Note: the PDK is modified. The flow below ran on IHP SG13G2 with a modified .lib file, in which the cells' delays, pin capacitances and power were randomly rescaled. The results are therefore not those of the original IHP SG13G2. The other PDK files (.lef, .gds, wire RC) are unchanged.

## config.mk

```make
export PLATFORM = ihp-sg13g2
export DESIGN_NAME = uart_xcvr_param_flat
export DESIGN_NICKNAME = d
export VERILOG_FILES = /design/src/rtl/uart_pkg.sv /design/src/rtl/uart_xcvr_param_if.sv /design/src/rtl/uart_rx_path.sv /design/src/rtl/uart_xcvr_param.sv /design/src/flat_wrapper.sv
export SDC_FILE = /design/constraint.sdc
export NUM_CORES = 1
export LEC_CHECK = 0
export ABC_CLOCK_PERIOD_IN_PS = 1960
export BUFFER_PORTS_ARGS = -buffer_cell sg13g2_buf_2
export CORE_ASPECT_RATIO = 0.75
export CORE_MARGIN = 20
export CORE_UTILIZATION = 40
export CTS_CLUSTER_DIAMETER = 40
export CTS_CLUSTER_SIZE = 6
export DETAILED_ROUTE_END_ITERATION = 6
export GPL_TIMING_DRIVEN = 0
export LIB_FILES = /design/modified/sg13g2_stdcell_typ_1p20V_25C.lib
export PLACE_DENSITY = 0.56
export SYNTH_ARGS = -nofsm -noshare
export SYNTH_HDL_FRONTEND = slang
export SYNTH_SLANG_ARGS = --single-unit
```

## constraint.sdc

```tcl
create_clock -name clk -period 1.96 [get_ports clk]
set_input_delay 0.392 -clock clk [delete_from_list [all_inputs] [get_ports clk]]
set_output_delay 0.392 -clock clk [all_outputs]
set_load 0.1 [all_outputs]
```

## src/rtl/uart_pkg.sv

```systemverilog
// Shared constants, state encodings and parity helper
// for the parametrised UART transceiver.
package uart_pkg;

  localparam int PARITY_NONE   = 0;
  localparam int PARITY_ODD    = 1;
  localparam int PARITY_EVEN   = 2;
  localparam int MAX_DATA_BITS = 9;

  typedef enum logic [2:0] {
    TX_IDLE,
    TX_START,
    TX_DATA,
    TX_PARITY,
    TX_STOP
  } tx_state_e;

  typedef enum logic [2:0] {
    RX_IDLE,
    RX_START,
    RX_DATA,
    RX_PARITY,
    RX_STOP
  } rx_state_e;

  // Even parity is the plain XOR; odd parity is its inverse.
  function automatic logic parity_bit(
    input logic [MAX_DATA_BITS-1:0] data,
    input int                       mode
  );
    return (^data) ^ (mode == PARITY_ODD);
  endfunction

  function automatic bit has_parity(input int mode);
    return (mode == PARITY_ODD) || (mode == PARITY_EVEN);
  endfunction

endpackage

```

## src/rtl/uart_xcvr_param_if.sv

```systemverilog
// Parallel-side bundle of the UART transceiver:
// transmit handshake plus received-frame results.
interface uart_xcvr_param_if #(
  parameter int DATA_BITS = 8
);

  logic                 tx_valid;
  logic                 tx_ready;
  logic [DATA_BITS-1:0] tx_data;
  logic                 tx_done;
  logic [DATA_BITS-1:0] rx_data;
  logic                 rx_valid;
  logic                 parity_err;
  logic                 framing_err;

  modport master (
    output tx_valid,
    output tx_data,
    input  tx_ready,
    input  tx_done,
    input  rx_data,
    input  rx_valid,
    input  parity_err,
    input  framing_err
  );

  modport slave (
    input  tx_valid,
    input  tx_data,
    output tx_ready,
    output tx_done,
    output rx_data,
    output rx_valid,
    output parity_err,
    output framing_err
  );

endinterface

```

## src/rtl/uart_rx_path.sv

```systemverilog
// UART receive path: 2-flop synchroniser, mid-bit
// sampling state machine and parity/framing flags.
module uart_rx_path
  import uart_pkg::*;
#(
  parameter int CLKS_PER_BIT = 434,
  parameter int DATA_BITS    = 8,
  parameter int PARITY       = 0
) (
  input  logic                 clk,
  input  logic                 rst,
  input  logic                 line,
  output logic [DATA_BITS-1:0] rx_data,
  output logic                 rx_valid,
  output logic                 parity_err,
  output logic                 framing_err
);

  localparam int BAUD_W = $clog2(CLKS_PER_BIT);
  localparam int BIT_W  = $clog2(DATA_BITS + 1);

  localparam logic [BAUD_W-1:0] BAUD_LAST =
    BAUD_W'(CLKS_PER_BIT - 1);
  localparam logic [BAUD_W-1:0] HALF_LAST =
    BAUD_W'(CLKS_PER_BIT / 2 - 1);
  localparam logic [BIT_W-1:0] DATA_LAST =
    BIT_W'(DATA_BITS - 1);
  localparam bit HAS_PAR = has_parity(PARITY);

  logic                 sync1;
  logic                 sync2;
  rx_state_e            state;
  rx_state_e            state_d;
  logic [BAUD_W-1:0]    baud;
  logic [BAUD_W-1:0]    baud_d;
  logic [BIT_W-1:0]     bit_cnt;
  logic [BIT_W-1:0]     bit_cnt_d;
  logic [DATA_BITS-1:0] shift;
  logic [DATA_BITS-1:0] shift_d;
  logic                 par;
  logic                 par_d;
  logic                 bit_end;
  logic                 done;

  assign bit_end = (baud == BAUD_LAST);

  always_comb begin
    state_d   = state;
    baud_d    = bit_end ? '0 : baud + BAUD_W'(1);
    bit_cnt_d = bit_cnt;
    shift_d   = shift;
    par_d     = par;
    done      = 1'b0;
    unique case (state)
      RX_IDLE: begin
        baud_d    = '0;
        bit_cnt_d = '0;
        if (!sync2) state_d = RX_START;
      end
      RX_START: begin
        // A start bit that is high again at mid-bit is a glitch.
        if (baud == HALF_LAST) begin
          baud_d  = '0;
          state_d = sync2 ? RX_IDLE : RX_DATA;
        end
      end
      RX_DATA: begin
        if (bit_end) begin
          shift_d   = {sync2, shift[DATA_BITS-1:1]};
          bit_cnt_d = bit_cnt + BIT_W'(1);
          if (bit_cnt == DATA_LAST) begin
            bit_cnt_d = '0;
            state_d   = HAS_PAR ? RX_PARITY : RX_STOP;
          end
        end
      end
      RX_PARITY: begin
        if (bit_end) begin
          par_d   = sync2;
          state_d = RX_STOP;
        end
      end
      RX_STOP: begin
        if (bit_end) begin
          done    = 1'b1;
          state_d = RX_IDLE;
        end
      end
      default: state_d = RX_IDLE;
    endcase
  end

  always_ff @(posedge clk) begin
    if (rst) begin
      sync1       <= 1'b1;
      sync2       <= 1'b1;
      state       <= RX_IDLE;
      baud        <= '0;
      bit_cnt     <= '0;
      shift       <= '0;
      par         <= 1'b0;
      rx_data     <= '0;
      rx_valid    <= 1'b0;
      parity_err  <= 1'b0;
      framing_err <= 1'b0;
    end else begin
      sync1    <= line;
      sync2    <= sync1;
      state    <= state_d;
      baud     <= baud_d;
      bit_cnt  <= bit_cnt_d;
      shift    <= shift_d;
      par      <= par_d;
      rx_valid <= done;
      if (done) begin
        rx_data     <= shift;
        parity_err  <= HAS_PAR &&
          (parity_bit(MAX_DATA_BITS'(shift), PARITY) != par);
        framing_err <= !sync2;
      end
    end
  end

endmodule

```

## src/rtl/uart_xcvr_param.sv

```systemverilog
// Parametrised full-duplex UART: transmit state machine,
// loopback mux and the receive path instance.
module uart_xcvr_param
  import uart_pkg::*;
#(
  parameter int CLKS_PER_BIT = 434,
  parameter int DATA_BITS    = 8,
  parameter int PARITY       = 0,
  parameter int STOP_BITS    = 1
) (
  input  logic             clk,
  input  logic             rst,
  input  logic             loopback,
  output logic             tx,
  input  logic             rx,
  uart_xcvr_param_if.slave bus
);

  localparam int BAUD_W = $clog2(CLKS_PER_BIT);
  localparam int BIT_W  = $clog2(DATA_BITS + 1);

  localparam logic [BAUD_W-1:0] BAUD_LAST =
    BAUD_W'(CLKS_PER_BIT - 1);
  localparam logic [BIT_W-1:0] DATA_LAST =
    BIT_W'(DATA_BITS - 1);
  localparam logic [BIT_W-1:0] STOP_LAST =
    BIT_W'(STOP_BITS - 1);
  localparam bit HAS_PAR = has_parity(PARITY);

  tx_state_e            state;
  tx_state_e            state_d;
  logic [BAUD_W-1:0]    baud;
  logic [BAUD_W-1:0]    baud_d;
  logic [BIT_W-1:0]     bit_cnt;
  logic [BIT_W-1:0]     bit_cnt_d;
  logic [DATA_BITS-1:0] shift;
  logic [DATA_BITS-1:0] shift_d;
  logic                 par;
  logic                 par_d;
  logic                 bit_end;
  logic                 line;
  logic [DATA_BITS-1:0] rx_data;
  logic                 rx_valid;
  logic                 parity_err;
  logic                 framing_err;

  assign bit_end      = (baud == BAUD_LAST);
  assign bus.tx_ready = (state == TX_IDLE);
  assign bus.tx_done  = (state == TX_STOP) && bit_end &&
                        (bit_cnt == STOP_LAST);

  always_comb begin
    state_d   = state;
    baud_d    = bit_end ? '0 : baud + BAUD_W'(1);
    bit_cnt_d = bit_cnt;
    shift_d   = shift;
    par_d     = par;
    tx        = 1'b1;
    unique case (state)
      TX_IDLE: begin
        baud_d    = '0;
        bit_cnt_d = '0;
        if (bus.tx_valid) begin
          state_d = TX_START;
          shift_d = bus.tx_data;
          par_d   = parity_bit(
            MAX_DATA_BITS'(bus.tx_data), PARITY);
        end
      end
      TX_START: begin
        tx = 1'b0;
        if (bit_end) state_d = TX_DATA;
      end
      TX_DATA: begin
        tx = shift[0];
        if (bit_end) begin
          shift_d   = shift >> 1;
          bit_cnt_d = bit_cnt + BIT_W'(1);
          if (bit_cnt == DATA_LAST) begin
            bit_cnt_d = '0;
            state_d   = HAS_PAR ? TX_PARITY : TX_STOP;
          end
        end
      end
      TX_PARITY: begin
        tx = par;
        if (bit_end) state_d = TX_STOP;
      end
      TX_STOP: begin
        // bit_cnt is reused to count stop bits.
        if (bit_end) begin
          bit_cnt_d = bit_cnt + BIT_W'(1);
          if (bit_cnt == STOP_LAST) begin
            bit_cnt_d = '0;
            state_d   = TX_IDLE;
          end
        end
      end
      default: state_d = TX_IDLE;
    endcase
  end

  always_ff @(posedge clk) begin
    if (rst) begin
      state   <= TX_IDLE;
      baud    <= '0;
      bit_cnt <= '0;
      shift   <= '0;
      par     <= 1'b0;
    end else begin
      state   <= state_d;
      baud    <= baud_d;
      bit_cnt <= bit_cnt_d;
      shift   <= shift_d;
      par     <= par_d;
    end
  end

  assign line = loopback ? tx : rx;

  uart_rx_path #(
    .CLKS_PER_BIT (CLKS_PER_BIT),
    .DATA_BITS    (DATA_BITS),
    .PARITY       (PARITY)
  ) u_rx (
    .clk         (clk),
    .rst         (rst),
    .line        (line),
    .rx_data     (rx_data),
    .rx_valid    (rx_valid),
    .parity_err  (parity_err),
    .framing_err (framing_err)
  );

  assign bus.rx_data     = rx_data;
  assign bus.rx_valid    = rx_valid;
  assign bus.parity_err  = parity_err;
  assign bus.framing_err = framing_err;

endmodule

```

## src/flat_wrapper.sv

```systemverilog
// flat-port wrapper written by rule: the top's interface ports become plain ports
module uart_xcvr_param_flat import uart_pkg::*;
#(
  parameter int CLKS_PER_BIT = 434,
  parameter int DATA_BITS    = 8,
  parameter int PARITY       = 0,
  parameter int STOP_BITS    = 1
)
  (clk, rst, loopback, tx, rx, bus_tx_valid, bus_tx_data, bus_tx_ready, bus_tx_done, bus_rx_data, bus_rx_valid, bus_parity_err, bus_framing_err);
  uart_xcvr_param_if #(.DATA_BITS(DATA_BITS)) bus_i ();
  input  logic clk;
  input  logic rst;
  input  logic loopback;
  output logic tx;
  input  logic rx;
  input wire logic [$bits(bus_i.tx_valid)-1:0] bus_tx_valid;
  input wire logic [$bits(bus_i.tx_data)-1:0] bus_tx_data;
  output wire logic [$bits(bus_i.tx_ready)-1:0] bus_tx_ready;
  output wire logic [$bits(bus_i.tx_done)-1:0] bus_tx_done;
  output wire logic [$bits(bus_i.rx_data)-1:0] bus_rx_data;
  output wire logic [$bits(bus_i.rx_valid)-1:0] bus_rx_valid;
  output wire logic [$bits(bus_i.parity_err)-1:0] bus_parity_err;
  output wire logic [$bits(bus_i.framing_err)-1:0] bus_framing_err;
  assign bus_i.tx_valid = bus_tx_valid;
  assign bus_i.tx_data = bus_tx_data;
  assign bus_tx_ready = bus_i.tx_ready;
  assign bus_tx_done = bus_i.tx_done;
  assign bus_rx_data = bus_i.rx_data;
  assign bus_rx_valid = bus_i.rx_valid;
  assign bus_parity_err = bus_i.parity_err;
  assign bus_framing_err = bus_i.framing_err;
  uart_xcvr_param #(.CLKS_PER_BIT(CLKS_PER_BIT), .DATA_BITS(DATA_BITS), .PARITY(PARITY), .STOP_BITS(STOP_BITS)) u_core (.clk(clk), .rst(rst), .loopback(loopback), .tx(tx), .rx(rx), .bus(bus_i));
endmodule
```

## ihp-sg13g2_excerpts/config.mk

```make
# Excerpt of ihp-sg13g2/config.mk
# A value set with ?= is a default, which the design's own settings replace.
export DONT_USE_CELLS += \
sg13g2_lgcp_1 \
sg13g2_sighold \
sg13g2_slgcp_1 \
sg13g2_dfrbp_2
export MIN_ROUTING_LAYER    ?= Metal2
export MAX_ROUTING_LAYER    ?= Metal5
```

## ihp-sg13g2_excerpts/tech.lef

```lef
# Excerpt of ihp-sg13g2/lef/sg13g2_tech.lef
LAYER Metal1
  TYPE ROUTING ;
  DIRECTION HORIZONTAL ;
  PITCH 0.42 ;
  WIDTH 0.16 ;
END Metal1
LAYER Metal2
  TYPE ROUTING ;
  DIRECTION VERTICAL ;
  PITCH 0.48 ;
  WIDTH 0.20 ;
END Metal2
LAYER Metal3
  TYPE ROUTING ;
  DIRECTION HORIZONTAL ;
  PITCH 0.42 ;
  WIDTH 0.20 ;
END Metal3
LAYER Metal4
  TYPE ROUTING ;
  DIRECTION VERTICAL ;
  PITCH 0.48 ;
  WIDTH 0.20 ;
END Metal4
LAYER Metal5
  TYPE ROUTING ;
  DIRECTION HORIZONTAL ;
  PITCH 0.42 ;
  WIDTH 0.20 ;
END Metal5
# Excerpt of ihp-sg13g2/lef/sg13g2_stdcell.lef
SITE CoreSite
  CLASS CORE ;
  SIZE 0.48 BY 3.78 ;
END CoreSite
```

## ihp-sg13g2_excerpts/setRC.tcl

```tcl
# Excerpt of ihp-sg13g2/setRC.tcl
# kohm/um and pF/um, for estimates until the routed wires are extracted.
set_layer_rc -layer Metal2 -resistance 2.53519E-03 -capacitance 1.69121E-04
set_layer_rc -layer Metal3 -resistance 1.54329E-03 -capacitance 1.82832E-04
set_layer_rc -layer Metal4 -resistance 6.31424E-04 -capacitance 1.66454E-04
set_layer_rc -layer Metal5 -resistance 6.84051E-04 -capacitance 8.57431E-05
set_wire_rc -signal -resistance 2.07259E-03 -capacitance 1.73072E-04
set_wire_rc -clock -resistance 2.48603E-03 -capacitance 1.44812E-04
```

## ihp-sg13g2_excerpts/modified/cells.lib

```liberty
/* modified .lib (not the original values) */
/* Excerpt of the modified library that the flow read. It holds, for a selection of cell families,
   the type with the most total area after synthesis of run 1. Some cells of the worst setup path
   after synthesis of run 1 are included. Some of that path's arcs have their delay table, with only
   the index points near the path's slews and loads. Where several tables fit an arc's edges, the
   slowest sets its delay; tables that set no delay on this path are left out. Further tables are
   examples, with their first few index points only. Other cells, attributes and tables are omitted.
   */
/* /design/modified/sg13g2_stdcell_typ_1p20V_25C.lib (modified) */
library (sg13g2_stdcell_typ_1p20V_25C) {
  delay_model : table_lookup;
  capacitive_load_unit (1,pf);
  leakage_power_unit : "1pW";
  time_unit : "1ns";
  voltage_unit : "1V";
  nom_voltage : 1.2;
  power_lut_template (POWER_7x7ds1) {
    variable_1 : input_transition_time;
    variable_2 : total_output_net_capacitance;
  }
  lu_table_template (TIMING_DELAY_7x7ds1) {
    variable_1 : input_net_transition;
    variable_2 : total_output_net_capacitance;
  }
  power_lut_template (passive_POWER_7x1ds1) {
    variable_1 : input_transition_time;
  }
  cell (sg13g2_a21oi_1) {
    area : 9.072;
    cell_leakage_power : 144.241;
    pin (Y) {
      direction : "output";
      function : "!((A1*A2)+B1)";
      max_capacitance : 0.3;
      timing () {
        related_pin : "A2";
        timing_sense : negative_unate;
        timing_type : combinational;
        cell_rise (TIMING_DELAY_7x7ds1) {
          index_1 ("0.0186, 0.0966");
          index_2 ("0.001, 0.0234");
          values ( \
            "0.0538466, 0.182722", \
            "0.081462, 0.215244" \
          );
        }
      }
      timing () {
        related_pin : "B1";
        timing_sense : negative_unate;
        timing_type : combinational;
        when : "(A1 * !A2)";
        cell_fall (TIMING_DELAY_7x7ds1) {
          index_1 ("0.6408, 1.263");
          index_2 ("0.001, 0.0234");
          values ( \
            "0.0884917, 0.276957", \
            "0.112337, 0.379718" \
          );
        }
      }
    }
    pin (A1) {
      direction : "input";
      capacitance : 0.00226044;
    }
    pin (A2) {
      direction : "input";
      capacitance : 0.00228712;
    }
    pin (B1) {
      direction : "input";
      capacitance : 0.00215872;
    }
  }
  cell (sg13g2_and2_1) {
    area : 9.072;
    cell_leakage_power : 194.03;
    pin (X) {
      direction : "output";
      function : "(A*B)";
      max_capacitance : 0.3;
      timing () {
        related_pin : "A";
        timing_sense : positive_unate;
        timing_type : combinational;
        cell_rise (TIMING_DELAY_7x7ds1) {
          index_1 ("0.0186, 0.0966");
          index_2 ("0.001, 0.0234, 0.039");
          values ( \
            "0.0636456, 0.129679, 0.171634", \
            "0.0945477, 0.161515, 0.203397" \
          );
        }
      }
    }
    pin (A) {
      direction : "input";
      capacitance : 0.00246628;
    }
    pin (B) {
      direction : "input";
      capacitance : 0.00246004;
    }
  }
  cell (sg13g2_buf_4) {
    area : 14.5152;
    pin (X) {
      direction : "output";
      function : "A";
      max_capacitance : 1.2;
      timing () {
        related_pin : "A";
        timing_sense : positive_unate;
        timing_type : combinational;
        cell_fall (TIMING_DELAY_7x7ds1) {
          index_1 ("0.0186, 0.0966");
          index_2 ("0.001, 0.0936, 0.156");
          values ( \
            "0.0568246, 0.115248, 0.147474", \
            "0.090859, 0.1502, 0.182569" \
          );
        }
      }
    }
    pin (A) {
      direction : "input";
      capacitance : 0.00366513;
    }
  }
  cell (sg13g2_buf_8) {
    area : 23.5872;
    cell_leakage_power : 872.789;
    pin (X) {
      direction : "output";
      function : "A";
      max_capacitance : 2.4;
    }
    pin (A) {
      direction : "input";
      capacitance : 0.00848012;
    }
  }
  cell (sg13g2_dfrbpq_1) {
    area : 48.9888;
    cell_leakage_power : 918.929;
    pin (Q) {
      direction : "output";
      function : "IQ";
      max_capacitance : 0.3;
      timing () {
        related_pin : "CLK";
        timing_sense : non_unate;
        timing_type : rising_edge;
        cell_fall (TIMING_DELAY_7x7ds1) {
          index_1 ("0.0186, 0.0966");
          index_2 ("0.001, 0.0234, 0.039");
          values ( \
            "0.0833139, 0.112924, 0.131615", \
            "0.103623, 0.133301, 0.152066" \
          );
        }
      }
    }
    pin (CLK) {
      direction : "input";
      capacitance : 0.00249271;
      internal_power () {
        rise_power (passive_POWER_7x1ds1) {
          index_1 ("0.0186, 0.0966");
          values ( \
            "0.00773276, 0.00746235" \
          );
        }
      }
    }
    pin (D) {
      direction : "input";
      capacitance : 0.00127766;
    }
    pin (RESET_B) {
      direction : "input";
      capacitance : 0.00457799;
    }
    ff (IQ,IQN) {
      clear : "RESET_B'";
      clocked_on : "CLK";
      next_state : "D";
    }
  }
  cell (sg13g2_inv_1) {
    area : 5.4432;
    cell_leakage_power : 103.955;
    pin (Y) {
      direction : "output";
      function : "!(A)";
      max_capacitance : 0.3;
      timing () {
        related_pin : "A";
        timing_sense : negative_unate;
        timing_type : combinational;
        cell_rise (TIMING_DELAY_7x7ds1) {
          index_1 ("0.0186, 0.0966");
          index_2 ("0.001, 0.0234, 0.039");
          values ( \
            "0.0156292, 0.0645216, 0.0973841", \
            "0.0302734, 0.096808, 0.13098" \
          );
        }
      }
    }
    pin (A) {
      direction : "input";
      capacitance : 0.00321154;
    }
  }
  cell (sg13g2_mux2_1) {
    area : 18.144;
    cell_leakage_power : 374.435;
    pin (X) {
      direction : "output";
      function : "(!S*A0)+(S*A1)";
      max_capacitance : 0.3;
      timing () {
        related_pin : "A0";
        timing_sense : positive_unate;
        timing_type : combinational;
        cell_rise (TIMING_DELAY_7x7ds1) {
          index_1 ("0.0186, 0.0966, 0.174");
          index_2 ("0.001, 0.0234, 0.039");
          values ( \
            "0.0528785, 0.100146, 0.129856", \
            "0.0766482, 0.124138, 0.153913", \
            "0.0928234, 0.140911, 0.170782" \
          );
        }
      }
    }
    pin (A0) {
      direction : "input";
      capacitance : 0.00222444;
    }
    pin (A1) {
      direction : "input";
      capacitance : 0.00230769;
    }
    pin (S) {
      direction : "input";
      capacitance : 0.00404025;
    }
  }
  cell (sg13g2_nand2_1) {
    area : 7.2576;
    cell_leakage_power : 140.555;
    pin (Y) {
      direction : "output";
      function : "!(A*B)";
      max_capacitance : 0.3;
      timing () {
        related_pin : "A";
        timing_sense : negative_unate;
        timing_type : combinational;
        cell_rise (TIMING_DELAY_7x7ds1) {
          index_1 ("0.0186, 0.0966");
          index_2 ("0.001, 0.0234");
          values ( \
            "0.0206734, 0.0790429", \
            "0.0397721, 0.117857" \
          );
        }
      }
      internal_power () {
        related_pin : "B";
        rise_power (POWER_7x7ds1) {
          index_1 ("0.0186, 0.0966, 0.174");
          index_2 ("0.001, 0.0234");
          values ( \
            "0.0013427, 0.00144426", \
            "0.0012377, 0.00135056", \
            "0.00131778, 0.00130811" \
          );
        }
      }
    }
    pin (A) {
      direction : "input";
      capacitance : 0.00291479;
    }
    pin (B) {
      direction : "input";
      capacitance : 0.0030079;
    }
  }
  cell (sg13g2_nor2_1) {
    area : 7.2576;
    cell_leakage_power : 160.872;
    pin (Y) {
      direction : "output";
      function : "!(A+B)";
      max_capacitance : 0.3;
      internal_power () {
        related_pin : "B";
        rise_power (POWER_7x7ds1) {
          index_1 ("0.0186, 0.0966, 0.174");
          index_2 ("0.001, 0.0234, 0.039");
          values ( \
            "0.00113793, 0.00135076, 0.00135204", \
            "0.00109543, 0.00122173, 0.00123982", \
            "0.00117393, 0.00121046, 0.00122016" \
          );
        }
      }
    }
    pin (A) {
      direction : "input";
      capacitance : 0.00261498;
    }
    pin (B) {
      direction : "input";
      capacitance : 0.00251039;
    }
  }
  cell (sg13g2_nor3_1) {
    area : 9.072;
    pin (Y) {
      direction : "output";
      function : "!(A+B+C)";
      max_capacitance : 0.3;
      timing () {
        related_pin : "B";
        timing_sense : negative_unate;
        timing_type : combinational;
        cell_rise (TIMING_DELAY_7x7ds1) {
          index_1 ("0.0186, 0.0966");
          index_2 ("0.039, 0.0648, 0.108, 0.18");
          values ( \
            "0.272642, 0.423536, 0.676325, 1.09762", \
            "0.292137, 0.443513, 0.696753, 1.118" \
          );
        }
      }
    }
    pin (A) {
      direction : "input";
      capacitance : 0.00258944;
    }
    pin (B) {
      direction : "input";
      capacitance : 0.00259914;
    }
    pin (C) {
      direction : "input";
      capacitance : 0.00249293;
    }
  }
  cell (sg13g2_o21ai_1) {
    area : 9.072;
    cell_leakage_power : 197.558;
    pin (Y) {
      direction : "output";
      function : "!((A1+A2)*B1)";
      max_capacitance : 0.3;
      timing () {
        related_pin : "A1";
        timing_sense : negative_unate;
        timing_type : combinational;
        cell_rise (TIMING_DELAY_7x7ds1) {
          index_1 ("0.0186, 0.0966");
          index_2 ("0.001, 0.0234, 0.039");
          values ( \
            "0.0414417, 0.138649, 0.20521", \
            "0.0591159, 0.15874, 0.225477" \
          );
        }
      }
    }
    pin (A1) {
      direction : "input";
      capacitance : 0.00273096;
    }
    pin (A2) {
      direction : "input";
      capacitance : 0.00270589;
    }
    pin (B1) {
      direction : "input";
      capacitance : 0.0025998;
    }
  }
  cell (sg13g2_or2_1) {
    area : 9.072;
    cell_leakage_power : 160.853;
    pin (X) {
      direction : "output";
      function : "(A+B)";
      max_capacitance : 0.3;
    }
    pin (A) {
      direction : "input";
      capacitance : 0.00234531;
    }
    pin (B) {
      direction : "input";
      capacitance : 0.00218226;
    }
  }
  cell (sg13g2_or3_1) {
    area : 12.7008;
    pin (X) {
      direction : "output";
      function : "(A+B+C)";
      max_capacitance : 0.3;
      timing () {
        related_pin : "B";
        timing_sense : positive_unate;
        timing_type : combinational;
        cell_fall (TIMING_DELAY_7x7ds1) {
          index_1 ("0.174, 0.3294");
          index_2 ("0.001, 0.0234, 0.039");
          values ( \
            "0.159452, 0.228605, 0.263255", \
            "0.188231, 0.260379, 0.295481" \
          );
        }
      }
    }
    pin (A) {
      direction : "input";
      capacitance : 0.00246452;
    }
    pin (B) {
      direction : "input";
      capacitance : 0.00240125;
    }
    pin (C) {
      direction : "input";
      capacitance : 0.00228293;
    }
  }
  cell (sg13g2_tiehi) {
    area : 7.2576;
    cell_leakage_power : 78.9699;
    pin (L_HI) {
      direction : "output";
      function : "1";
    }
  }
  cell (sg13g2_xnor2_1) {
    area : 14.5152;
    cell_leakage_power : 276.569;
    pin (Y) {
      direction : "output";
      function : "!(A^B)";
      max_capacitance : 0.3;
      timing () {
        related_pin : "A";
        timing_sense : non_unate;
        timing_type : combinational;
        cell_rise (TIMING_DELAY_7x7ds1) {
          index_1 ("0.0186, 0.0966");
          index_2 ("0.001, 0.0234");
          values ( \
            "0.0527642, 0.180823", \
            "0.0794797, 0.212026" \
          );
        }
      }
    }
    pin (A) {
      direction : "input";
      capacitance : 0.00489096;
    }
    pin (B) {
      direction : "input";
      capacitance : 0.00442683;
    }
  }
}
```

Results with the modified .lib:
Word-level counts from Yosys, hierarchy flattened

Index checks and enable logic that the tools add are counted.

$add $sub $neg: 4
Equality and inequality tests: 26
Muxes and demuxes: 34
Reductions and logical operators: 18

Operator list:

| cell                                                                     | count |
|---|---|
| 3-bit 2-to-1 mux                                                         | 13 |
| 3-bit case mux with 5 select lines                                       | 2 |
| 4-bit 2-to-1 mux                                                         | 6 |
| 9-bit by 1-bit adder with 9-bit output (second input constant)           | 2 |
| 9-bit == test (second input constant)                                    | 2 |
| 9-bit 2-to-1 mux                                                         | 2 |
| 9-bit case mux with 2 select lines                                       | 1 |
| 8-bit 2-to-1 mux                                                         | 2 |
| 2-bit inequality test (second input constant)                            | 8 |
| 8-bit case mux with 2 select lines                                       | 1 |
| 3-bit by 2-bit == test with 1-bit output (second input constant)         | 4 |
| 4-bit case mux with 3 select lines                                       | 1 |
| 2-bit by 1-bit inequality test with 1-bit output (second input constant) | 5 |
| 9-bit by 8-bit == test with 1-bit output (second input constant)         | 1 |
| 9-bit parity                                                             | 1 |
| 4-bit by 1-bit adder with 4-bit output (second input constant)           | 2 |
| 4-bit by 3-bit == test with 1-bit output (second input constant)         | 2 |
| 4-bit case mux with 2 select lines                                       | 1 |
| 7-bit AND reduction                                                      | 1 |
| 3-bit by 1-bit == test with 1-bit output (second input constant)         | 2 |
| 3-bit == test (second input constant)                                    | 2 |
| 3-bit zero test                                                          | 2 |
| 2-bit AND reduction                                                      | 3 |
| 3-bit AND reduction                                                      | 2 |
| other kinds (10)                                                         | 14 |

Flip-flop bits (word level): 61
Output and inout bits: 14

Longest topological paths before layout

Gate-level depths: netlist of run 1.

Word-level depth: 4
Gate-level depth with buffers: 8

By module

Synthesis of run 1 repeated with hierarchy kept, for this count alone.

Cells, all modules: 339
Area total of the unflattened synthesis: 5,771.5 um2

Modules (own cells, without submodules):

| module          | times used | cells an instance | area each (um2) |
|---|---|---|---|
| uart_rx_path    | 1          | 178               | 3,113.5 |
| uart_xcvr_param | 1          | 161               | 2,658.1 |

Least setup slack after synthesis of run 1

No wires, ideal clock.

Path type: reg-to-reg
Start: reg u_core.state[1]
End: reg u_core.bit_cnt[0]
Setup time: 0.068 ns
Arrival: 1.258 ns
Slack: 0.634 ns
Stages on the path, launching flop included: 6
Path through: dfrbpq_1 buf_4 nor3_1 a21oi_1 or3_1 a21oi_1

Longest elaborated chain between the ends: 3
Elaborated cells on any way between the ends: 8
Classes of those cells: eq/ne: 4; mux: 1; reduce/logical: 3

Ends and longest elaborated chain:

| what                          | line                   | source |
|---|---|---|
| from (decl)                   | uart_xcvr_param.sv:30  | `tx_state_e state;` |
| from (signal assigned)        | uart_xcvr_param.sv:111 | `state <= state_d;` |
| 3-bit zero test *             | -                      |  |
| named net bus_tx_ready        | flat_wrapper.sv:18     | `output wire logic [$bits(bus_i.tx_ready)-1:0] bus_tx_ready;` |
| 3-bit nonzero test (no line)  | -                      |  |
| 3-bit AND reduction (no line) | -                      |  |
| to (signal assigned)          | uart_xcvr_param.sv:113 | `bit_cnt <= bit_cnt_d;` |
| to (decl)                     | uart_xcvr_param.sv:34  | `logic [BIT_W-1:0] bit_cnt;` |

Mark *: on every way through the listed nets, which the timed path passes. The rest lies on a longest branch.
A chain may end at the register's enable or synchronous reset.

Worst setup path after layout of run 1

Start: reg u_core.baud[1]
End: out bus_tx_done

Longest elaborated chain between the ends: 3

Ends and longest elaborated chain:

| what                           | line                   | source |
|---|---|---|
| from (decl)                    | uart_xcvr_param.sv:32  | `logic [BAUD_W-1:0] baud;` |
| from (signal assigned)         | uart_xcvr_param.sv:112 | `baud <= baud_d;` |
| 9-bit == test                  | uart_xcvr_param.sv:47  | `assign bit_end = (baud == BAUD_LAST);` |
| 1-bit logical AND (2 in a row) | uart_xcvr_param.sv:49  | `assign bus.tx_done = (state == TX_STOP) && bit_end &&` |
| to (decl)                      | flat_wrapper.sv:19     | `output wire logic [$bits(bus_i.tx_done)-1:0] bus_tx_done;` |

No other way between the ends.

The excerpt's cells in the synthesized netlist of run 1

Instances and area:

| library cell     | count | area of all instances (um2) |
|---|---|---|
| dfrbpq_1         | 61    | 2,988.3 |
| nand2_1          | 48    | 348.4 |
| nor2_1           | 41    | 297.6 |
| a21oi_1          | 24    | 217.7 |
| xnor2_1          | 13    | 188.7 |
| mux2_1           | 9     | 163.3 |
| nor3_1           | 17    | 154.2 |
| o21ai_1          | 12    | 108.9 |
| buf_8            | 3     | 70.8 |
| and2_1           | 7     | 63.5 |
| buf_4            | 4     | 58.1 |
| or2_1            | 5     | 45.4 |
| inv_1            | 8     | 43.5 |
| or3_1            | 2     | 25.4 |
| tiehi            | 1     | 7.3 |
| other types (20) | 87    | 981.4 |
| all cells        | 342   | 5,762.4 |

Cell delays on the worst setup path before layout of run 1

No wires, ideal clock.

Path type: reg-to-reg
Launch clock arrival: 0.0000 ns

Arcs:

| library cell | arc    | edge in and out | input slew (ns) | fanout | load capacitance (pF) | cell delay (ns) |
|---|---|---|---|---|---|---|
| dfrbpq_1     | CLK->Q | rise->fall      | 0.0000          | 1      | 0.0035                | 0.0818 |
| buf_4        | A->X   | fall->fall      | 0.0117          | 9      | 0.0263                | 0.0697 |
| nor3_1       | B->Y   | fall->rise      | 0.0315          | 3      | 0.1046                | 0.6601 |
| a21oi_1      | B1->Y  | rise->fall      | 0.8726          | 5      | 0.0135                | 0.2185 |
| or3_1        | B->X   | fall->fall      | 0.2013          | 1      | 0.0022                | 0.1684 |
| a21oi_1      | A2->Y  | fall->rise      | 0.0314          | 1      | 0.0013                | 0.0599 |

Arrival: 1.2584 ns
Data required time: 1.8924 ns
Slack: 0.6340 ns

Results with the modified .lib:
==> results.tsv, run 1 <==
stage	metric	value	unit
timing	period_share	75.4	%
worst_setup_path	path_buf_inv	1	
power	p_leak	617	nW
grt	antenna_found_initial	0	
power	combPwrFrac	5.2	%
clock_network	cts_setup_buffers	0	
timing	fmax	677	MHz
timing	finalHoldViolCount	0	
power	p_sw_share	21.2	%
synthesis	synth_top_cell_by_area	dfrbpq_1	
synthesis	ys.flop_type	dfrbpq_1	
worst_setup_path	arrival	1.08	ns
grt	grt_start_max_net_pins	17	
power	internal_power	1.57	mW
synthesis	ys_types	35	
synthesis	yosysTopAreaCellShare	51.9	%
clock_network	insertion_delay	0.30	ns
worst_setup_path	cp_max_fo	6	
timing	max_slew_margin	91.4	%
timing	worst_pin_slew	0.215	ns
worst_setup_path	setup.worst_path.class	flip-flop to output pin	
synthesis	ys.warnings.count	1	
clock_network	cts_resized	0	
synthesis	ys_seq_elements	61	
placement	io_buffers	25	
timing	whs	0.152	ns
power	p_sw	422	uW
floorplanning	nWellTaps	0	
clock_network	cts_tree	done	
grt	grt_overflow_total	0	
route	vias_per_cell	5.25	
layout	drive_above_1_share	14.1	%
worst_setup_path	cp_top_family	simple AND/OR/NAND/NOR gates	
route	num_vias	2427	
floorplanning	io_pins	27	
worst_setup_path	cp_cell_sequence	nand2b_1 -> nor4_2 -> and3_1 -> buf_2	
synthesis	syn_area_per_cell	16.8	um2
placement	gp_congestion	0.481	
timing	drv_fanout	1	
timing	finalSetupTns	0	ns
floorplanning	fp.dieArea	0.0257	mm2
worst_setup_path	slowest_stage	buf_2	
worst_setup_path	start_kind	flip-flop	
clock_network	cts_buffers	17	
timing	finClkSkew	0.00409	ns
layout	final_cells	462	
floorplanning	die_h	144	um
hold_path	hp-class	flip-flop to flip-flop	
synthesis	synth.most_common_cell	dfrbpq_1	
route	drt_wl_total	9250	um
flow_run	cap_viol_max_count	0	
synthesis	netlist_area	0.00576	mm2
grt	grt_util_all_layers	5.35	%
route	wire_per_inst	20.0	um
power	powerDensity	287	mW/mm2
worst_setup_path	cp_data_required_time	1.57	ns
timing	finalCriticalPeriod	1.48	ns
layout	nNetsFinal	474	
power	peakVddDrop	9.24	mV
timing	setup_viol	0	
clock_network	htreeDepth	4	
route	drt_iter0_markers	76	
power	seq_power_share	60.6	%
worst_setup_path	critPathMaxStageDelay	0.20	ns
layout	diodes	0	
placement	place_hpwl	7090	um
floorplanning	die_w	179	um
synthesis	ys_top_cells_by_area	dfrbpq_1, nand2_1, nor2_1	
floorplanning	core	0.0136	mm2
grt	grt_pass1_vias	2674	
clock_network	clockBufferDepth	2	
route	drtPass1Iterations	4	
floorplanning	initial_core_util	42.4	%
worst_setup_path	cp-end-kind	output pin	
clock_network	cts_hold_buf	0	
clock_network	cts.sinks	61	
clock_network	clock-root-buffer	buf_4	
timing	rsz0062_at_grt	false	
power	design_power_total	1.99	mW
status	status	complete, but fails checks	
route	ant_nets	0	
timing	drv_slew	0	
placement	dp_cells	442	
synthesis	yosysSeqAreaShare	51.9	%
synthesis	synth_cells	342	
power	clkPwrFrac	34.3	%
layout	syn2layout_area_growth	20.7	%
synthesis	synth_common_cells	dfrbpq_1, nand2_1, nor2_1, a21oi_1, nor3_1	
clock_network	clk_pin_slew	0.03	ns
status	violations	fanout limit	
floorplanning	rows	26	
route	drc	0	
grt	grt_pass1_wl	15400	um
## per-stage QoR
step                area (um2)  util, %  setup slack (ns)
floorplan                 6200        -             0.634
global placement          6420     47.3             0.802
detailed placement        6530     48.1             0.697
CTS                       6950     51.2             0.469
global route              6950     51.2             0.381
finish                    6950     51.2             0.483
## worst min-delay path: stages, from the launching register on
cell,delay [ns]
dfrbpq_1,0.09
nand2_1,0.03
nor2_1,0.02
## registers in the layout, summed over array words and instances (netlist names)
name,cells
u_core.u_rx.state,3
u_core.u_rx.sync1,1
u_core.u_rx.framing_err,1
u_core.u_rx.rx_valid,1
u_core.u_rx.sync2,1
u_core.u_rx.baud,9
u_core.shift,8
u_core.par,1
u_core.bit_cnt,4
u_core.baud,9
u_core.u_rx.shift,8
u_core.u_rx.rx_data,8
u_core.state,3
u_core.u_rx.bit_cnt,4
## cell usage in the layout (no fill, tap or decap), drive strengths merged, types with 2 or more instances in the layout
master | netlist | layout
a21oi | 29 | 29
or2 | 5 | 5
or4 | 2 | 2
and3 | 3 | 3
a22oi | 4 | 4
nor2 | 42 | 42
nor4 | 4 | 4
mux2 | 10 | 10
nand3 | 10 | 10
dfrbpq | 61 | 61
nor2b | 12 | 12
nand2b | 9 | 9
tiehi | 1 | 61
nand4 | 6 | 6
nand3b | 5 | 5
o21ai | 12 | 12
and2 | 7 | 7
inv | 8 | 8
buf | 16 | 76
or3 | 2 | 2
nor3 | 19 | 19
xor2 | 11 | 11
xnor2 | 13 | 13
nand2 | 49 | 49
## worst paths after layout
check | start | to | slack [ns] | cells after the start
setup / recovery | u_core.baud[1]$_SDFF_PP0_ | bus_tx_done | 0.48 | 4
hold / removal | u_core.u_rx.bit_cnt[3]$_SDFFE_PP0P_ | u_core.u_rx.bit_cnt[3]$_SDFFE_PP0P_ | 0.15 | 2
setup reg to reg | u_core.state[2]$_SDFFE_PP0P_ | u_core.shift[0]$_SDFFE_PP0P_ | 0.75 | 11
hold reg to reg | u_core.u_rx.bit_cnt[3]$_SDFFE_PP0P_ | u_core.u_rx.bit_cnt[3]$_SDFFE_PP0P_ | 0.15 | 2
## metal layers
metal   wire, um  vias up  global-route usage, %
Metal2      4520     1038                   12.0
Metal4        76        0                      0
Metal3      4660       15                   9.66
Metal1         -     1374                      -
Metal5         0        -                      0
## cell type report
type,count,area (um2)
fillers,809,6630
flip-flops and latches,61,2990
multi-input cells,255,2520
tie cells,62,450
clock buffers,20,419
repair buffers,40,336
plain buffers,16,196
inverters,8,43.5
## power groups by stage
stage          registers [mW]  logic, mW  clock network (mW)
6_report                 1.21      0.103               0.683
5_1_grt                  1.21      0.119               0.757
4_1_cts                  1.21      0.104               0.707
3_5_place_dp             1.22      0.103                   0
3_3_place_gp             1.22     0.0991                   0
2_1_floorplan            1.21     0.0742                   0
## cell families (layout without fill, tap and decap cells)
group / after synthesis / in the layout / share of synthesized area [%]
AO/OA/AOI/OAI: 45 / 45 / 7.68
XOR/XNOR: 24 / 24 / 6.05
buffers and inverters: 24 / 84 / 4.16
flip-flops: 61 / 61 / 51.9
multiplexers: 10 / 10 / 3.18
other: 2 / 62 / 0.252
AND/OR/NAND/NOR: 176 / 176 / 26.8
Power figures use the tool's default switching activity.
==> run 2: changes to the inputs <==
--- a/config.mk
+++ b/config.mk
@@ -5,7 +5,8 @@
 export SDC_FILE = /design/constraint.sdc
 export NUM_CORES = 1
 export LEC_CHECK = 0
-export ABC_CLOCK_PERIOD_IN_PS = 1960
+export ABC_AREA = 1
+export ABC_CLOCK_PERIOD_IN_PS = 1500
 export BUFFER_PORTS_ARGS = -buffer_cell sg13g2_buf_2
 export CORE_ASPECT_RATIO = 0.75
 export CORE_MARGIN = 20
==> constraint.sdc (replaced) <==
create_clock -name clk -period 1.5 [get_ports clk]
set_input_delay 0.3 -clock clk [delete_from_list [all_inputs] [get_ports clk]]
set_output_delay 0.3 -clock clk [all_outputs]
set_load 0.1 [all_outputs]
Results with the modified .lib:
==> run 2 against run 1 <==
The flow still finishes with violations (fanout limit). Utilization grew 0.59 points. Sequential cell count unchanged. Cell count rose by 11%. Combinational power grew to 10 times the previous value. Via count rose by 6.6%. Sequential share of layout area shrank 2.5 points.
==> results.tsv, run 2 <==
stage	metric	value	unit
route	ant_nets	0	
synthesis	ys_top_cells_by_area	dfrbpq_1, nor2_1, nor3_1	
status	status	complete, but fails checks	
synthesis	netlist_area	0.00588	mm2
status	violations	fanout limit	
clock_network	cts_buffers	17	
layout	diodes	0	
synthesis	ys.warnings.count	1	
route	drt_iter0_markers	81	
floorplanning	die_w	180	um
clock_network	cts.sinks	61	
route	drc	0	
layout	multi_input_area	0.00242	mm2
worst_setup_path	cp-end-kind	output pin	
placement	place_hpwl	7290	um
layout	final_util	51.8	%
placement	io_buffers	25	
grt	antenna_found_initial	0	
synthesis	syn_area_per_cell	14.8	um2
clock_network	cts_resized	0	
synthesis	synth_cells	398	
synthesis	yosysTopAreaCellShare	50.9	%
floorplanning	rows	27	
worst_setup_path	arrival	0.96	ns
timing	rsz0062_at_grt	false	
clock_network	htreeDepth	4	
synthesis	yosysSeqAreaShare	50.9	%
power	design_power_total	4.37	mW
grt	grt_pass1_vias	2823	
synthesis	synth.most_common_cell	nor2_1	
floorplanning	die_h	145	um
timing	finalSetupTns	0	ns
timing	finalHoldViolCount	0	
route	vias_per_cell	5.05	
power	p_leak	659	nW
synthesis	ys.flop_type	dfrbpq_1	
timing	drv_fanout	1	
worst_setup_path	cp_max_fo	4	
clock_network	clock-root-buffer	buf_8	
layout	finish.instance_area	0.00738	mm2
layout	n_fill_cell	837	
power	peakVddDrop	12.7	mV
hold_path	hp-class	input port to flip-flop	
grt	grt_pass1_wl	16200	um
placement	gp_congestion	0.493	
floorplanning	nWellTaps	0	
timing	setup_viol	0	
route	wire_per_inst	18.7	um
grt	grt_util_all_layers	5.51	%
clock_network	clk_pin_slew	0.02	ns
floorplanning	core	0.0143	mm2
timing	drv_slew	0	
route	drtPass1Iterations	4	
route	route.metal3.wl	4530	um
floorplanning	io_pins	27	
timing	whs	0.139	ns
synthesis	synth_common_cells	nor2_1, dfrbpq_1, inv_1, nor3_1, o21ai_1	
layout	seq_area	0.00299	mm2
layout	top_regs	u_core.baud (9), u_core.u_rx.baud (9)	
timing	fmax	792	MHz
power	powerDensity	593	mW/mm2
worst_setup_path	start_kind	flip-flop	
synthesis	ys_types	29	
timing	finClkSkew	0.00367	ns
route	drt-metal2-wl	4980	um
layout	drive_above_1_share	15.4	%
synthesis	synth_top_cell_by_area	dfrbpq_1	
grt	grt_overflow_total	0	
grt	grt_start_max_net_pins	17	
layout	nNetsFinal	524	
timing	worst_pin_slew	0.200	ns
layout	most-common-layout-cells	nor2_1, dfrbpq_1, tiehi, inv_1, nor3_1	
layout	syn2layout_area_growth	25.6	%
layout	final_common_cell	nor2_1	
route	num_vias	2586	
clock_network	cts_setup_buffers	0	
worst_setup_path	setup.worst_path.class	flip-flop to output pin	
clock_network	insertion_delay	0.26	ns
floorplanning	initial_core_util	41.2	%
floorplanning	fp.dieArea	0.0261	mm2
placement	dpl-instance-area	0.00660	mm2
clock_network	cts_tree	done	
clock_network	cts_hold_buf	0	
route	drt_wl_total	9580	um
synthesis	ys_seq_elements	61	
route	wl_metal4	67	um
timing	max_slew_margin	92.0	%
timing	period_share	84.2	%
timing	finalCriticalPeriod	1.26	ns
worst_setup_path	cp_data_required_time	1.20	ns
flow_run	cap_viol_max_count	0	
clock_network	clockBufferDepth	2	
## run 2: cell types whose count changed after synthesis, moves of 6 or more
| cell | change |
|---|---|
| nand2_1 | -30 |
| mux2_1 | -9 |
| nor2b_1 | +17 |
| nor3_1 | +33 |
| inv_1 | +42 |
| o21ai_1 | +21 |
| nor2_1 | +31 |
| nand4_1 | -6 |
| xor2_1 | -8 |
| and2_1 | -7 |
| nand2b_1 | -8 |
## run 2: layer usage
layer | up-vias | global-route usage, % | part of all wire, %
Metal1 | 1492 | - | -
Metal2 | 1078 | 12.5 | 52
Metal3 | 16 | 9.71 | 47
Metal4 | 0 | 0 | 0.70
Metal5 | - | 0 | 0
## run 2: through the flow
step	setup WS, ns	cells
6_report	0.237	512
5_1_grt	0.0987	512
4_1_cts	0.190	512
3_5_place_dp	0.475	492
3_3_place_gp	0.477	483
2_1_floorplan	0.506	458
## run 2: logic make-up (layout without fill, tap and decap cells)
| family | Yosys count | in the layout | share of synthesized area, % |
|---|---|---|---|
| other | 2 | 62 | 0.247 |
| and+or+nand+nor | 194 | 194 | 28.2 |
| xor gates and xnor gates | 11 | 11 | 2.72 |
| DFF | 61 | 61 | 50.9 |
| AOI/OAI and AO/OA | 63 | 63 | 10.2 |
| buffers and inverters | 67 | 121 | 7.75 |
## run 2: final timing paths
check | startpoint | to | slack [ns] | cells past startpoint
worst max-delay path | u_core.baud[2]$_SDFF_PP0_ | bus_tx_done | 0.24 | 6
worst min-delay path | loopback | u_core.u_rx.sync1$_SDFF_PP1_ | 0.14 | 2
worst max register to register | u_core.u_rx.baud[5]$_SDFF_PP0_ | u_core.u_rx.shift[5]$_SDFFE_PP0P_ | 0.53 | 10
worst min register to register | u_core.baud[0]$_SDFF_PP0_ | u_core.baud[0]$_SDFF_PP0_ | 0.15 | 1
## run 2: critical path, cell delays in order (launching register included)
cell and delay [ns]:
dfrbpq_1 0.10, nor2_1 0.06, inv_1 0.03, nor3_1 0.06, nor2b_1 0.13, and3_1 0.14
buf_2 0.19
## run 2: final cells by class
cell class	instances	share of cell area, %
Buffer	9	1.50
Clock buffer	20	10.5
Inverter	58	4.67
Multi-Input combinational cell	268	32.8
Sequential cell	61	40.5
Tie cell	62	6.10
Timing Repair Buffer	34	3.96
## run 2: report_power, final
| group | switching [mW] | total [mW] | internal [mW] |
|---|---|---|---|
| Sequential | 0.0966 | 1.84 | 1.74 |
| Clock | 0.583 | 1.46 | 0.877 |
| Combinational | 0.829 | 1.07 | 0.241 |
